$ cat src/rtl/uart_cmd_parser_if.sv
// rtl/uart_cmd_parser_if.sv - byte-in / command-out signal bundle for uart_cmd_parser
//
// Groups the receive byte strobe, the command handshake and the status pulses.
//   master : the parser side (consumes rx_*, cmd_ready; drives cmd_*, err_*, busy)
//   slave  : the environment side (UART RX stage plus command consumer)
//
//   rx_stb       1   1-cycle strobe: rx_data valid
//   rx_data      8   received byte
//   cmd_valid    1   command available
//   cmd_ready    1   consumer accepts command
//   cmd_op       8   opcode
//   cmd_addr     32  address
//   cmd_wdata    32  write data
//   err_csum     1   pulse: checksum mismatch, frame discarded
//   err_drop     1   pulse: byte discarded while a command was pending
//   err_timeout  1   pulse: frame abandoned on inter-byte timeout
//   busy         1   parser is not idle
interface uart_cmd_parser_if;
  logic        rx_stb;
  logic [7:0]  rx_data;
  logic        cmd_valid;
  logic        cmd_ready;
  logic [7:0]  cmd_op;
  logic [31:0] cmd_addr;
  logic [31:0] cmd_wdata;
  logic        err_csum;
  logic        err_drop;
  logic        err_timeout;
  logic        busy;

  modport master (
    input  rx_stb, rx_data, cmd_ready,
    output cmd_valid, cmd_op, cmd_addr, cmd_wdata,
           err_csum, err_drop, err_timeout, busy
  );

  modport slave (
    output rx_stb, rx_data, cmd_ready,
    input  cmd_valid, cmd_op, cmd_addr, cmd_wdata,
           err_csum, err_drop, err_timeout, busy
  );
endinterface

$ cat src/rtl/uart_cmd_parser.sv
// rtl/uart_cmd_parser.sv - assembles checksummed 11-byte command frames from a UART byte stream
//
// Frame: SYNC, OP, ADDR[31:24]..ADDR[7:0], WDATA[31:24]..WDATA[7:0], CSUM (multi-byte fields
// MSB first). CSUM is the XOR of the nine bytes OP..WDATA[7:0]. A good frame is presented on
// a valid/ready handshake; error conditions are reported as registered 1-cycle pulses.
//
// Ports:
//   clk   in  system clock
//   rst   in  synchronous reset, active-high; aborts any frame or pending command
//   bus   uart_cmd_parser_if.master (rx_stb/rx_data in, cmd_* handshake, err_* pulses, busy)
//
// Parameters:
//   SYNC_BYTE    frame start marker
//   TIMEOUT_CYC  inter-byte timeout in clk cycles (>= 1)
//
// Build option: define CMD_PARSER_TIMEOUT_EN to abandon partial frames after TIMEOUT_CYC
// strobe-free cycles; without it err_timeout is tied low and a partial frame waits forever.
module uart_cmd_parser #(
  parameter logic [7:0]  SYNC_BYTE   = 8'hA5,
  parameter int unsigned TIMEOUT_CYC = 1_000_000
) (
  input  logic              clk,
  input  logic              rst,
  uart_cmd_parser_if.master bus
);

  typedef enum logic [2:0] {
    S_IDLE,
    S_OP,
    S_ADDR,
    S_DATA,
    S_CSUM,
    S_HOLD
  } state_t;

  state_t      state, state_nxt;
  logic [1:0]  byte_cnt, byte_cnt_nxt;
  logic [7:0]  csum_acc, csum_nxt;
  logic [7:0]  op_q, op_nxt;
  logic [31:0] addr_q, addr_nxt;
  logic [31:0] wdata_q, wdata_nxt;
  logic        err_csum_q, err_csum_nxt;
  logic        err_drop_q, err_drop_nxt;
  logic        err_timeout_q, err_timeout_nxt;
  logic        in_hold;
  logic        tmo_hit;

  assign in_hold = (state == S_HOLD);

`ifdef CMD_PARSER_TIMEOUT_EN
  localparam int TW = $clog2(TIMEOUT_CYC + 1);

  logic [TW-1:0] tmo_cnt;
  logic          in_frame;

  assign in_frame = (state == S_OP) || (state == S_ADDR) ||
                    (state == S_DATA) || (state == S_CSUM);

  // Counts strobe-free cycles since the last accepted byte. Firing on the
  // TIMEOUT_CYC-th empty cycle means a strobe landing on that same cycle
  // clears the count instead and wins.
  assign tmo_hit = in_frame && !bus.rx_stb && (tmo_cnt == TW'(TIMEOUT_CYC - 1));

  always_ff @(posedge clk) begin
    if (rst || !in_frame || bus.rx_stb || tmo_hit) begin
      tmo_cnt <= '0;
    end else begin
      tmo_cnt <= tmo_cnt + TW'(1);
    end
  end
`else
  // Counter compiled out; the expression only keeps TIMEOUT_CYC referenced.
  assign tmo_hit = (TIMEOUT_CYC == 0) && 1'b0;
`endif

  always_ff @(posedge clk) begin
    if (rst) begin
      state         <= S_IDLE;
      byte_cnt      <= '0;
      csum_acc      <= '0;
      op_q          <= '0;
      addr_q        <= '0;
      wdata_q       <= '0;
      err_csum_q    <= 1'b0;
      err_drop_q    <= 1'b0;
      err_timeout_q <= 1'b0;
    end else begin
      state         <= state_nxt;
      byte_cnt      <= byte_cnt_nxt;
      csum_acc      <= csum_nxt;
      op_q          <= op_nxt;
      addr_q        <= addr_nxt;
      wdata_q       <= wdata_nxt;
      err_csum_q    <= err_csum_nxt;
      err_drop_q    <= err_drop_nxt;
      err_timeout_q <= err_timeout_nxt;
    end
  end

  always_comb begin
    state_nxt       = state;
    byte_cnt_nxt    = byte_cnt;
    csum_nxt        = csum_acc;
    op_nxt          = op_q;
    addr_nxt        = addr_q;
    wdata_nxt       = wdata_q;
    err_csum_nxt    = 1'b0;
    err_drop_nxt    = 1'b0;
    err_timeout_nxt = 1'b0;

    case (state)
      S_IDLE: begin
        if (bus.rx_stb && (bus.rx_data == SYNC_BYTE)) begin
          state_nxt    = S_OP;
          csum_nxt     = '0;
          byte_cnt_nxt = '0;
        end
      end

      S_OP: begin
        if (bus.rx_stb) begin
          op_nxt    = bus.rx_data;
          csum_nxt  = csum_acc ^ bus.rx_data;
          state_nxt = S_ADDR;
        end
      end

      S_ADDR: begin
        if (bus.rx_stb) begin
          addr_nxt     = {addr_q[23:0], bus.rx_data};
          csum_nxt     = csum_acc ^ bus.rx_data;
          byte_cnt_nxt = byte_cnt + 2'd1;
          if (byte_cnt == 2'd3) begin
            state_nxt = S_DATA;
          end
        end
      end

      S_DATA: begin
        if (bus.rx_stb) begin
          wdata_nxt    = {wdata_q[23:0], bus.rx_data};
          csum_nxt     = csum_acc ^ bus.rx_data;
          byte_cnt_nxt = byte_cnt + 2'd1;
          if (byte_cnt == 2'd3) begin
            state_nxt = S_CSUM;
          end
        end
      end

      S_CSUM: begin
        if (bus.rx_stb) begin
          if (bus.rx_data == csum_acc) begin
            state_nxt = S_HOLD;
          end else begin
            err_csum_nxt = 1'b1;
            state_nxt    = S_IDLE;
          end
        end
      end

      S_HOLD: begin
        // The RX stage cannot be stalled, so any byte arriving while the
        // command waits is lost, including on the transfer cycle itself.
        if (bus.rx_stb) begin
          err_drop_nxt = 1'b1;
        end
        if (bus.cmd_ready) begin
          state_nxt = S_IDLE;
        end
      end

      default: begin
        state_nxt = S_IDLE;
      end
    endcase

    if (tmo_hit) begin
      state_nxt       = S_IDLE;
      byte_cnt_nxt    = '0;
      err_timeout_nxt = 1'b1;
    end
  end

  assign bus.cmd_valid   = in_hold;
  assign bus.cmd_op      = op_q;
  assign bus.cmd_addr    = addr_q;
  assign bus.cmd_wdata   = wdata_q;
  assign bus.err_csum    = err_csum_q;
  assign bus.err_drop    = err_drop_q;
  assign bus.err_timeout = err_timeout_q;
  assign bus.busy        = (state != S_IDLE);

endmodule

$ cat src/flat_wrapper.sv
// flat-port wrapper written by rule: the top's interface ports become plain ports
module uart_cmd_parser_flat 
#(
  parameter logic [7:0]  SYNC_BYTE   = 8'hA5,
  parameter int unsigned TIMEOUT_CYC = 1_000_000
)
  (clk, rst, bus_rx_stb, bus_rx_data, bus_cmd_ready, bus_cmd_valid, bus_cmd_op, bus_cmd_addr, bus_cmd_wdata, bus_err_csum, bus_err_drop, bus_err_timeout, bus_busy);
  uart_cmd_parser_if bus_i ();
  input  logic clk;
  input  logic rst;
  input wire logic [$bits(bus_i.rx_stb)-1:0] bus_rx_stb;
  input wire logic [$bits(bus_i.rx_data)-1:0] bus_rx_data;
  input wire logic [$bits(bus_i.cmd_ready)-1:0] bus_cmd_ready;
  output wire logic [$bits(bus_i.cmd_valid)-1:0] bus_cmd_valid;
  output wire logic [$bits(bus_i.cmd_op)-1:0] bus_cmd_op;
  output wire logic [$bits(bus_i.cmd_addr)-1:0] bus_cmd_addr;
  output wire logic [$bits(bus_i.cmd_wdata)-1:0] bus_cmd_wdata;
  output wire logic [$bits(bus_i.err_csum)-1:0] bus_err_csum;
  output wire logic [$bits(bus_i.err_drop)-1:0] bus_err_drop;
  output wire logic [$bits(bus_i.err_timeout)-1:0] bus_err_timeout;
  output wire logic [$bits(bus_i.busy)-1:0] bus_busy;
  assign bus_i.rx_stb = bus_rx_stb;
  assign bus_i.rx_data = bus_rx_data;
  assign bus_i.cmd_ready = bus_cmd_ready;
  assign bus_cmd_valid = bus_i.cmd_valid;
  assign bus_cmd_op = bus_i.cmd_op;
  assign bus_cmd_addr = bus_i.cmd_addr;
  assign bus_cmd_wdata = bus_i.cmd_wdata;
  assign bus_err_csum = bus_i.err_csum;
  assign bus_err_drop = bus_i.err_drop;
  assign bus_err_timeout = bus_i.err_timeout;
  assign bus_busy = bus_i.busy;
  uart_cmd_parser #(.SYNC_BYTE(SYNC_BYTE), .TIMEOUT_CYC(TIMEOUT_CYC)) u_core (.clk(clk), .rst(rst), .bus(bus_i));
endmodule
$ cat config.mk
export PLATFORM = asap7
export DESIGN_NAME = uart_cmd_parser_flat
export DESIGN_NICKNAME = d
export VERILOG_FILES = /design/src/rtl/uart_cmd_parser_if.sv /design/src/rtl/uart_cmd_parser.sv /design/src/flat_wrapper.sv
export SDC_FILE = /design/constraint.sdc
export NUM_CORES = 1
export LEC_CHECK = 0
export BUFFER_PORTS_ARGS = -buffer_cell BUFx2_ASAP7_75t_R
export CAP_MARGIN = 15
export CELL_PAD_IN_SITES_DETAIL_PLACEMENT = 1
export CELL_PAD_IN_SITES_GLOBAL_PLACEMENT = 2
export CORE_UTILIZATION = 37
export CORNER = BC
export CTS_BUF_LIST = BUFx4_ASAP7_75t_R BUFx8_ASAP7_75t_R
export DETAILED_ROUTE_END_ITERATION = 6
export GPL_ROUTABILITY_DRIVEN = 0
export PLACE_DENSITY = 0.9
export SYNTH_ARGS = -nofsm -noshare
export SYNTH_HDL_FRONTEND = slang
export SYNTH_SLANG_ARGS = --single-unit
$ cat constraint.sdc
# times in ps, capacitances in fF
create_clock -name clk -period 235 [get_ports clk]
set_input_delay 0 -clock clk [delete_from_list [all_inputs] [get_ports clk]]
set_output_delay 0 -clock clk [all_outputs]
set_load 2 [all_outputs]
======== Word-level counts from Yosys, hierarchy flattened ========
Cells that the tools add are included.
operators by class
  add/sub/neg operators ................... 1
  equal/unequal tests ..................... 18
  muxes and demuxes ....................... 18
  bitwise gates (word level) .............. 4
  reduce and logical (&&, ||, !) cells .... 15
operators with widths
  operator                                                                 number
  3-bit 2-to-1 mux                                                         9
  3-bit one-hot mux with 6 select lines                                    1
  8-bit 2-to-1 mux                                                         2
  8-bit one-hot mux with 2 select lines                                    1
  2-bit by 1-bit inequality test with 1-bit output, second input constant  5
  2-bit inequality test, second input constant                             5
  8-bit equality test                                                      1
  8-bit equality test, second input constant                               1
  8-bit AND reduction                                                      1
  8-bit XOR                                                                1
  3-bit by 2-bit equality test with 1-bit output, second input constant    2
  3-bit equality test, second input constant                               2
  2-bit AND reduction                                                      3
  3-bit AND reduction                                                      2
  3-bit OR reduction                                                       2
  2-bit 2-to-1 mux                                                         2
  2-bit one-hot mux with 2 select lines                                    1
  2-bit nonzero test                                                       2
  2-bit OR reduction                                                       2
  3-bit by 1-bit equality test with 1-bit output, second input constant    1
  3-bit zero test                                                          1
  1-bit inverter                                                           3
  3-bit nonzero test                                                       1
  2-bit by 1-bit adder with 2-bit output, second input constant            1
  3 further kinds                                                          4
word-level totals
  register bits after elaboration ......... 87
  input bits .............................. 12
  output and inout bits ................... 77
  logic and storage cells ................. 64

======== Logic depth before layout (Yosys ltp) ========
Gate-level depths: netlist of run 1.
  word-level depth ........................ 4
  depth in mapped cells ................... 7
  gate-level depth less buffers ........... 5

======== Least setup slack after synthesis of run 1 ========
OpenSTA, ideal clock, no wires.
  kind .................................... flip-flop to flip-flop
  start point ............................. register u_core.csum_acc[3]
  end point ............................... register u_core.state[2]
  setup time .............................. 15.2 ps
  arrival ................................. 157.4 ps
  data required time ...................... 219.8 ps
  slack ................................... 62.4 ps
  cell stages (with the launch flop) ...... 6
  path buffers ............................ 0
  period minus slack after synthesis ...... 172.6 ps
  cell sequence ........................... DFFHQNx1 -> XNOR2x2 -> OR5x1 -> OR4x1 -> NAND2x1 -> OA211x2
on the way
  cells in the longest elaborated chain, start to end .. 4
RTL lines
  what                                   RTL line                RTL
  from (decl)                            uart_cmd_parser.sv:38   logic [7:0] csum_acc, csum_nxt;
  from (signal assigned)                 uart_cmd_parser.sv:90   csum_acc <= csum_nxt;
  8-bit equality test                    uart_cmd_parser.sv:152  if (bus.rx_data == csum_acc) begin
  3-bit 2-to-1 mux                       uart_cmd_parser.sv:152
  3-bit 2-to-1 mux                       uart_cmd_parser.sv:151  if (bus.rx_stb) begin
  3-bit one-hot mux with 6 select lines  uart_cmd_parser.sv:111  case (state)
  to (signal assigned)                   uart_cmd_parser.sv:88   state <= state_nxt;
  to (decl)                              uart_cmd_parser.sv:36   state_t state, state_nxt;
No other way between the ends. The select of a mux whose other input is x is not followed.
A chain may end at the register's enable or synchronous reset.

======== Final worst setup path of run 1 ========
  start point ............................. register u_core.state[1]
  end point ............................... register u_core.csum_acc[2]
on the way
  cells in the longest elaborated chain, start to end .. 4
  elaborated cells between the ends (all ways) .. 10
  classes of those cells .................. 5 x eq/ne; 1 x mux; 4 x reduce/logical
RTL lines
  what                                                                                                              RTL line
  3-bit by 1-bit equality test with 1-bit output or 3-bit by 2-bit equality test with 1-bit output (tied branches)  uart_cmd_parser.sv:111
  3-bit OR reduction (no line)                                                                                      --
  2-bit by 1-bit inequality test with 1-bit output (no line) or 2-bit nonzero test (tied branches)                  --
  3-bit AND reduction (no line)                                                                                     --
Several ways; a longest one is shown, not always the timed one.

==> summary.md, run 1 <==
• **outcome** finished, final reports clean
• **H-tree level count** 3
• **worst-case hold slack** 3.99 ps
• **port bufs** 87
• **Overflow after GRT** 0
• **starting density of the core** 38.1%
• **count of vias placed by the detailed router** 4178
• **share of synthesized registers carrying an async set or reset** 0%
• **highest clock rate** 4.92 GHz
• **Net Count, Synth** 453
• **M3 usage in global routing** 15.5%
• **critical path start-end classification** reg -> reg
• **Final setup violation count** 0
• **largest buffer count on any clock path** 2
• **Global Route M4 Usage** 2.45%
• **Remaining DRCs** 0
• **Peak supply drop** 5.49 mV
• **Boundary Pins** 89
• **Crit path arrival time** 251 ps
• **top-count cell post-synth** INVx1_ASAP7_75t_R
• **worst slew margin relative to its limit** 76.1%
• **Slew @ Worst Pin** 76.4 ps
• **class of the worst hold path** in -> reg
• **std cell rows** 45
• **final critical-path required period** 203 ps
• **Total Negative Setup Slacks** 0 ps
• **most instantiated cells after synthesis** INVx1_ASAP7_75t_R (89), DFFHQNx1_ASAP7_75t_R (87), OA211x2_ASAP7_75t_R (74)
• **fraction of layout instances using a drive strength above 1** 52.3%
• **most frequently used flop master after synthesis** DFFHQNx1_ASAP7_75t_R
• **number of max-capacitance violations reported** 0
• **number of warnings issued by yosys** 1
• **global routing's busiest layer** M2
• **number of antenna cells inserted** 0
• **Iteration-0 DRC Markers** 129
• **WL per Instance** 1.99 um
• **estimated wirelength of the detail-placed design** 862 um
• **leakage power figure** 45.7 nW
• **cell at the root of the clock tree** BUFx4_ASAP7_75t_R
• **number of buffers added by the clock tree synthesis step** 9
• **hold violation count in the final report** 0
• **total of flip-flops plus latches after synthesis** 87
• **Worst-path clk slew** 20 ps
• **cell area after technology mapping** 57.4 um2
• **Clk Latency, worst-skew pair** 49 ps
• **unrepaired setup endpoints after global routing** false
• **Yosys cell types** 33
• **dominant cells by area after synthesis** DFFHQNx1_ASAP7_75t_R (44%), OA211x2_ASAP7_75t_R (15%), OR2x2_ASAP7_75t_R (7.5%)
• **critical path capture point type** flip-flop
• **antenna-violating nets left** 0
• **number of clock sinks** 87
• **largest driver fanout on the critical path** 11
• **critical path required time** 283 ps
• **fin nets** 559
• **post-route clock period utilization** 86.6%
• **sequential share of the synthesized area** 44.2%
• **power density over the cells** 26500 nW/um2
• **global-route wire length before repair** 2.02 mm
• **average vias per placed instance** 6.52
• **Overall Global Routing Usage** 7.53%
• **pin count of the biggest net entering global routing** 65
• **Worst Skew** 2.92 ps
• **floorplan core area** 151 um2
• **count of pins over their slew limit** 0
• **full die area** 209 um2
• **average cell area after synthesis** 0.130 um2
• **Pre-Repair DR Iteration Count** 4
• **CTS tree** done
• **via count of the first global-routing pass** 4084
• **Die Y-Extent** 14.5 um
• **final routed wirelength across all metal layers** 1.27 mm
• **area growth from synthesis to layout** 19.4%
• **cell count after synthesis** 441
• **area share of the leading cell type in the synthesized netlist** 44.2%
• **width of the chip** 14.5 um
• **M2 track utilization from global routing** 15.9%
• **library cell with the largest summed area after synthesis** DFFHQNx1_ASAP7_75t_R
• **sort of element at the start of the critical path** flip-flop
[metal layers]
layer  vias to the layer above  wire length [um]
M5                           0                55
M4                          67                91
M2                        2265               489
M6                           0                 0
M3                         201               636
M7                           -                 0
M1                        1645                 -
[cells by family (layout without fill, tap and decap cells)]
group,after synthesis,in the layout,synth area share [%]
other,1,1,0.0762
DFF,87,87,44.2
buffers and inverters,121,231,11.9
and+or+nand+nor,122,122,19.5
xor gates and xnor gates,7,7,2.03
AOI/OAI and AO/OA,103,103,22.4
[final cells by class]
type	instances	area [um2]
clock buffer	10	1.09
clock inverter	5	0.919
fill	1015	82.3
inverter	91	4.01
multi-input combinational	232	25.2
sequential	87	25.4
tap	90	2.62
tie	1	0.0437
timing repair buffer	125	9.32
[where the power goes]
| part | internal, mW | total, mW | switching [mW] |
|---|---|---|---|
| logic | 0.332 | 0.692 | 0.361 |
| clock network | 0.128 | 0.338 | 0.210 |
| registers | 0.713 | 0.785 | 0.0720 |
| total | 1.17 | 1.82 | 0.643 |
[metrics by stage]
stage	total power [mW]	area (um2)	setup slack (ps)	util, %	std cells
floorplan	1.39	57.4	62.4	-	441
global placement	1.47	64.2	41.4	42.6	594
detailed placement	1.48	64.2	37.7	42.6	594
CTS	1.83	68.5	34.2	45.4	640
global route	1.88	68.6	24.8	45.4	641
finish	1.82	68.6	31.6	45.4	641
[worst max-delay path, stage by stage, from the launching register on]
cell	delay, ps
DFFHQNx1_ASAP7_75t_R	70
AND2x4_ASAP7_75t_R	31
NAND2x2_ASAP7_75t_R	12
OR4x1_ASAP7_75t_R	32
NAND2x2_ASAP7_75t_R	21
AOI221x1_ASAP7_75t_R	15
BUFx2_ASAP7_75t_R	18
[flip-flops by register name (all words and copies together) (netlist names)]
signal                count
u_core.state              3
u_core.bus.err_drop       1
u_core.csum_acc           8
u_core.bus.err_csum       1
u_core.byte_cnt           2
u_core.bus.cmd_addr      32
u_core.bus.cmd_wdata     32
u_core.bus.cmd_op         8
[final timing paths]
check                           depth (start not counted)                 end  slack (ps)          startpoint
worst min register to register                          1  u_core.byte_cnt[1]          46  u_core.byte_cnt[1]
worst max register to register                          6  u_core.csum_acc[2]          32     u_core.state[1]
worst min-delay path                                    5     u_core.state[1]           4       bus_cmd_ready
worst max-delay path                                    6  u_core.csum_acc[2]          32     u_core.state[1]
[what timing repair did]
item | CTS | global route
resized for setup | 0 | 0
hold buffers | 31 | 1
setup buffers | 0 | 0
hold endpoints to repair | 37 | 3
endpoints found under the setup margin | 0 | 0
[cell usage in the layout, fill, tap and decap left out, types with 2 or more instances in the layout]
master / netlist / routed
OR3x1_ASAP7_75t_R: 13 / 13
AND3x1_ASAP7_75t_R: 3 / 3
BUFx6f_ASAP7_75t_R: 3 / 2
NOR2x1_ASAP7_75t_R: 4 / 4
NAND2x2_ASAP7_75t_R: 4 / 4
XNOR2x1_ASAP7_75t_R: 3 / 3
OA211x2_ASAP7_75t_R: 74 / 74
AO21x1_ASAP7_75t_R: 3 / 3
AND2x2_ASAP7_75t_R: 6 / 6
BUFx2_ASAP7_75t_R: 16 / 119
INVx1_ASAP7_75t_R: 89 / 89
DFFHQNx1_ASAP7_75t_R: 87 / 87
AND4x1_ASAP7_75t_R: 4 / 4
XNOR2x2_ASAP7_75t_R: 4 / 4
NAND2x1_ASAP7_75t_R: 31 / 31
BUFx3_ASAP7_75t_R: 8 / 4
OR4x1_ASAP7_75t_R: 5 / 5
AOI21x1_ASAP7_75t_R: 8 / 8
AOI221x1_ASAP7_75t_R: 8 / 8
BUFx4_ASAP7_75t_R: 0 / 9
INVx2_ASAP7_75t_R: 2 / 3
OA21x2_ASAP7_75t_R: 5 / 5
OR2x2_ASAP7_75t_R: 49 / 49
No activity file was read; power rests on OpenSTA's default activity.
==> run 2: changes to the inputs <==
CORE_UTILIZATION = 36   (was 37)
CTS_BUF_LIST = unset   (was BUFx4_ASAP7_75t_R BUFx8_ASAP7_75t_R)
PLACE_DENSITY = 0.88   (was 0.9)
==> run 2 against run 1 <==
  * Maximum frequency up 0.60%
  * Critical endpoint is now u_core.csum_acc[4]
  * Largest power group unchanged
  * Wire length down 3.5%
  * Non-clock buffer count down 3
==> summary.md, run 2 (synthesis gave the netlist of run 1 again) <==
• **critical path required time** 282 ps, about the same
• **full die area** 214 um2, +2.4%
• **cell at the root of the clock tree** BUFx4_ASAP7_75t_R
• **number of buffers added by the clock tree synthesis step** 9, unchanged
• **via count of the first global-routing pass** 4037, -1.2%
• **antenna-violating nets left** 0, unchanged
• **unrepaired setup endpoints after global routing** false
• **Slew @ Worst Pin** 103 ps, +26.4 ps
• **Clk Latency, worst-skew pair** 48 ps, about the same
• **width of the chip** 14.6 um, +1.2%
• **Boundary Pins** 89, unchanged
• **highest clock rate** 4.95 GHz, +0.60%
• **Remaining DRCs** 0, unchanged
• **global-route wire length before repair** 1.96 mm, -2.7%
• **outcome** finished, final reports clean
• **Overall Global Routing Usage** 7.22%, -0.31 points
• **area growth from synthesis to layout** 19.1%
• **final routed wirelength across all metal layers** 1.23 mm, -3.5%
• **final critical-path required period** 202 ps, -1.21 ps
• **largest driver fanout on the critical path** 11, unchanged
• **number of antenna cells inserted** 0, unchanged
• **average vias per placed instance** 6.39, -2.0%
• **CTS tree** done
• **critical path start-end classification** reg -> reg
• **floorplan core area** 156 um2, +3.6%
• **Power Total** 1.86 mW, +2.6%
• **critical path capture point type** flip-flop
• **cts hold-fix bufs** 29, -6.5%
• **power density over the cells** 27200 nW/um2, +2.9%
• **number of max-capacitance violations reported** 0, unchanged
• **Iteration-0 DRC Markers** 126, -2.3%
• **Layout Cell Area excl Fill** 68.4 um2, -0.28%
• **most common cell after layout, fill and taps aside** BUFx2_ASAP7_75t_R
• **Crit path arrival time** 250 ps, -2 ps
• **Filler cells** 1054, +3.8%
• **starting density of the core** 36.8%, -1.3 points
• **std cell rows** 46, +2.2%
• **count of vias placed by the detailed router** 4094, -2.0%
• **Die Y-Extent** 14.6 um, +1.2%
• **Worst-path clk slew** 18 ps, -2 ps
• **Final setup violation count** 0, unchanged
• **fin nets** 556, -0.54%
• **worst-case reg-to-reg path depth** 6, unchanged
• **worst slew margin relative to its limit** 67.9%, -8.2 points
• **number of stages on the worst hold path** 5, unchanged
• **sort of element at the start of the critical path** flip-flop
• **H-tree level count** 3, unchanged
• **count of pins over their slew limit** 0, unchanged
• **Worst Skew** 2.85 ps, -0.0765 ps
• **placed cell area** 64.2 um2, about the same
• **class of the worst hold path** in -> reg
• **Peak supply drop** 5.05 mV, -8.1%
• **origin of the worst min-delay path** bus_rx_data[6]
• **WL per Instance** 1.92 um, -3.5%
• **most frequent cells in the layout** BUFx2_ASAP7_75t_R (120), INVx1_ASAP7_75t_R (89), DFFHQNx1_ASAP7_75t_R (87)
• **largest buffer count on any clock path** 2, unchanged
• **hold violation count in the final report** 0, unchanged
• **Total Negative Setup Slacks** 0 ps, unchanged
• **port bufs** 87, unchanged
• **post-route clock period utilization** 86.0%, -0.51 points
• **fraction of layout instances using a drive strength above 1** 52.1%, -0.17 points
• **pin count of the biggest net entering global routing** 74, +14%
• **startpoint of the worst register-to-register path** u_core.state[1]
• **Pre-Repair DR Iteration Count** 4, unchanged
• **leakage power figure** 45.9 nW, +0.43%
• **estimated wirelength of the detail-placed design** 842 um, -2.3%
• **Overflow after GRT** 0, unchanged
• **crit path from** u_core.state[1]
• **CTS resizes** 0, unchanged
• **count of buffers added by post-CTS timing repair for setup** 0, unchanged
• **number of clock sinks** 87, unchanged
[run 2: cell types whose count changed in the layout (fill, tap and decap cells not counted), sizes merged]
| cell | change |
|---|---|
| BUF | +2 |
| CKINVDC | -2 |
| INV | -2 |
[run 2: metrics by stage]
step                hold slack (ps)  cells  util (%)  setup slack [ps]
detailed placement             22.6    595      41.1              37.9
floorplan                    -0.538    441         -              62.4
CTS                         0.00826    640      43.7              36.7
global placement               23.0    595      41.1              40.6
global route                   1.48    641      43.8              26.7
finish                         2.58    641      43.8              32.8
[run 2: path summary, 6_finish.rpt]
| path | end | slack (ps) |
|---|---|---|
| hold reg to reg | u_core.byte_cnt[1] | 46 |
| hold / removal | u_core.csum_acc[6] | 3 |
| setup / recovery | u_core.csum_acc[4] | 33 |
| setup reg to reg | u_core.csum_acc[4] | 33 |
[run 2: final cells by class]
type | instances | area [um2] | share of cell area, %
tap | 92 | 2.68 | 3.92
tie | 1 | 0.0437 | 0.0640
timing repair buffer | 122 | 9.08 | 13.3
multi-input combinational | 232 | 25.2 | 36.9
inverter | 91 | 4.01 | 5.86
sequential | 87 | 25.4 | 37.1
clock buffer | 15 | 1.92 | 2.81
clock inverter | 1 | 0.0729 | 0.107
[run 2: power breakdown]
part / internal [mW] / switching, mW / total (mW)
clock: 0.205 / 0.189 / 0.394
sequential: 0.714 / 0.0698 / 0.784
combinational: 0.327 / 0.357 / 0.684
[run 2: worst max-delay path, stage by stage (launching register included)]
cell and delay, ps:
DFFHQNx1_ASAP7_75t_R 70, AND2x4_ASAP7_75t_R 32, NAND2x2_ASAP7_75t_R 12, OR4x1_ASAP7_75t_R 33, NAND2x2_ASAP7_75t_R 20, AOI221x1_ASAP7_75t_R 14
BUFx2_ASAP7_75t_R 18
[run 2: metal layers]
metal  global-route usage (%)  wire, um  part of all wire [%]  vias to the layer above
M6                          0         0                     0                        0
M1                          -         -                     -                     1642
M4                       2.21        93                   7.6                       60
M2                       15.4       478                    39                     2208
M7                          0         0                     0                        -
M5                       2.64        44                   3.6                        0
M3                       14.9       614                    50                      184
==> run 3: changes to the inputs <==
RECOVER_POWER = 100   (was unset)
==> run 3 against run 2 <==
  * Setup slack lost 9.7 ps
  * Final cell count stayed put
  * Die area unchanged
  * Worst hold slack lost 0.80 ps
  * Maximum frequency shrank 4.6%
  * Clock power is essentially flat
  * Clock skew barely moved
  * Critical path depth decreased by 2
  * Sequential share of layout area rose by 0.13 points
  * Largest cell class unchanged
  * Largest power group unchanged
==> summary.md, run 3 (synthesis gave the netlist of run 1 again) <==
• **outcome** finished, final reports clean
• **average vias per placed instance** 6.36, -0.46%
• **Clock power frac** 21.3%, about the same
• **Final setup violation count** 0, unchanged
• **startpoint of the worst register-to-register path** u_core.state[1]
• **full die area** 214 um2, unchanged
• **hold violation count in the final report** 0, unchanged
• **Overall Global Routing Usage** 7.22%, unchanged
• **CTS resizes** 0, unchanged
• **count of pins over their slew limit** 0, unchanged
• **highest clock rate** 4.72 GHz, -4.6%
• **number of antenna cells inserted** 0, unchanged
• **WL per Instance** 1.92 um, -0.16%
• **switching power share of the total** 33.0%, -0.12 points
• **Remaining DRCs** 0, unchanged
• **starting density of the core** 36.8%, unchanged
• **Post-Layout Cell Count** 641, unchanged
• **Clk Latency, worst-skew pair** 48 ps, about the same
• **critical path required time** 282 ps, about the same
• **fin nets** 556, unchanged
• **unrepaired setup endpoints after global routing** false
• **Total Negative Setup Slacks** 0 ps, unchanged
• **number of buffers added by the clock tree synthesis step** 9, unchanged
• **fraction of layout instances using a drive strength above 1** 51.5%, -0.55 points
• **critical path, cell by cell** OR3x1 -> BUFx2 -> OR2x2 -> OA211x2
• **Net Sw Power** 0.608 mW, -1.3%
• **Combinational Power Share** 36.4%, -0.3 points
• **floorplan core area** 156 um2, unchanged
• **Overflow after GRT** 0, unchanged
• **global-route wire length before repair** 1.96 mm, unchanged
• **placed cell area** 64.2 um2, unchanged
• **Die Y-Extent** 14.6 um, unchanged
• **leakage power figure** 45.6 nW, -0.77%
• **internal power component** 1.24 mW, -0.75%
• **largest driver fanout on the critical path** 41, +30
• **cell at the root of the clock tree** BUFx4_ASAP7_75t_R
• **Worst-path clk slew** 18 ps, about the same
• **post-placement setup slack** 37.9 ps, unchanged
• **final critical-path required period** 212 ps, +9.69 ps
• **Crit path arrival time** 259 ps, +9 ps
• **cts hold-fix bufs** 29, unchanged
• **most common cell after layout, fill and taps aside** BUFx2_ASAP7_75t_R
• **width of the chip** 14.6 um, unchanged
• **number of max-capacitance violations reported** 0, unchanged
• **setup slack of the critical path after layout** 23.1 ps, -9.69 ps
• **critical path start-end classification** reg -> reg
• **CTS tree** done
• **std cell rows** 46, unchanged
• **most frequent cells in the layout** BUFx2_ASAP7_75t_R (123), INVx1_ASAP7_75t_R (90), DFFHQNx1_ASAP7_75t_R (87)
• **Pre-Repair DR Iteration Count** 4, unchanged
• **cell at the slowest stage of the critical path** DFFHQNx1_ASAP7_75t_R
• **Boundary Pins** 89, unchanged
• **largest incremental delay on the critical path** 64 ps, -5 ps
• **endpoint of the worst hold-timing path** u_core.csum_acc[6]
• **Peak supply drop** 5.04 mV, about the same
• **largest buffer count on any clock path** 2, unchanged
• **worst slew margin relative to its limit** 62.9%, -5.0 points
• **power density over the cells** 27100 nW/um2, -0.59%
• **pin count of the biggest net entering global routing** 74, unchanged
• **number of stages on the worst hold path** 5, unchanged
• **estimated wirelength of the detail-placed design** 842 um, unchanged
• **sort of element at the start of the critical path** flip-flop
• **final core area utilization** 43.6%, -0.15 points
• **port bufs** 87, unchanged
• **Iteration-0 DRC Markers** 126, unchanged
• **origin of the worst min-delay path** bus_rx_data[6]
• **count of buffers added by post-CTS timing repair for setup** 0, unchanged
• **post-route clock period utilization** 90.2%, +4.1 points
• **final routed wirelength across all metal layers** 1.23 mm, -0.16%
• **placed instance count** 595, unchanged
• **worst-case reg-to-reg path depth** 4, -2
• **count of vias placed by the detailed router** 4075, -0.46%
• **Layout Cell Area excl Fill** 68.2 um2, -0.34%
• **reg-to-reg slack, setup** 23 ps, -10 ps
• **worst-case hold slack** 1.78 ps, -0.801 ps
• **critical path capture point type** flip-flop
• **area growth from synthesis to layout** 18.7%
• **kind of cell with the highest combined delay on the critical path** flip-flops
• **H-tree level count** 3, unchanged
• **number of clock sinks** 87, unchanged
• **Power Total** 1.85 mW, -0.93%
• **Worst Skew** 2.82 ps, -0.0215 ps
• **terminus of the critical flop-to-flop path** u_core.bus.cmd_wdata[13]
• **Slew @ Worst Pin** 119 ps, +16.0 ps
• **via count of the first global-routing pass** 4037, unchanged
• **class of the worst hold path** in -> reg
• **antenna-violating nets left** 0, unchanged
• **power share of the sequential group** 42.3%, +0.2 points
• **buffer and inverter count on the worst path** 1, unchanged
-- run 3: cell count changes in the layout (fill, tap and decap cells not counted) --
| cell | before | now |
|---|---|---|
| BUFx2_ASAP7_75t_R | 120 | 123 |
| BUFx3_ASAP7_75t_R | 3 | 0 |
| AND2x2_ASAP7_75t_R | 6 | 7 |
| AND2x4_ASAP7_75t_R | 1 | 0 |
| INVx1_ASAP7_75t_R | 89 | 90 |
| INVx2_ASAP7_75t_R | 2 | 1 |
| NAND2x1_ASAP7_75t_R | 31 | 32 |
| NAND2x2_ASAP7_75t_R | 4 | 3 |
| NOR2x1_ASAP7_75t_R | 4 | 5 |
| NOR2x2_ASAP7_75t_R | 1 | 0 |
-- run 3: tightest hold or removal path: stages --
cell and delay, ps:
BUFx2_ASAP7_75t_R 10, BUFx2_ASAP7_75t_R 17, INVx1_ASAP7_75t_R 12, AOI21x1_ASAP7_75t_R 10
AOI221x1_ASAP7_75t_R 11
-- run 3: worst max-delay path by stage --
stage,cells past startpoint,from,to
after floorplan,5,u_core.csum_acc[3],u_core.state[2]
after global placement,4,u_core.state[1],u_core.bus.cmd_wdata[29]
after detailed placement,4,u_core.state[1],u_core.bus.cmd_wdata[19]
after CTS,6,u_core.state[1],u_core.csum_acc[4]
after global routing,5,u_core.state[1],u_core.csum_acc[7]
final,4,u_core.state[1],u_core.bus.cmd_wdata[13]
-- run 3: per-layer routing --
layer  routed length [um]  share of wire (%)  track usage [%]
M2                    475                 39             15.4
M3                    614                 50             14.9
M4                     94                7.7             2.21
M5                     43                3.5             2.64
M6                      0                  0                0
M7                      0                  0                0
-- run 3: power by group through the flow --
stage	Sequential (mW)	Clock [mW]	Combinational, mW
final	0.780	0.394	0.671
after floorplan	0.781	0	0.613
after global placement	0.805	0	0.659
after global routing	0.786	0.417	0.705
after CTS	0.784	0.399	0.687
after detailed placement	0.807	0	0.667
-- run 3: cell type report --
class	instances	area, um2
fill	1056	88.1
sequential	87	25.4
multi-input combinational	232	25.0
timing repair buffer	122	9.04
inverter	91	3.99
tap	92	2.68
clock buffer	15	1.92
clock inverter	1	0.0729
tie	1	0.0437
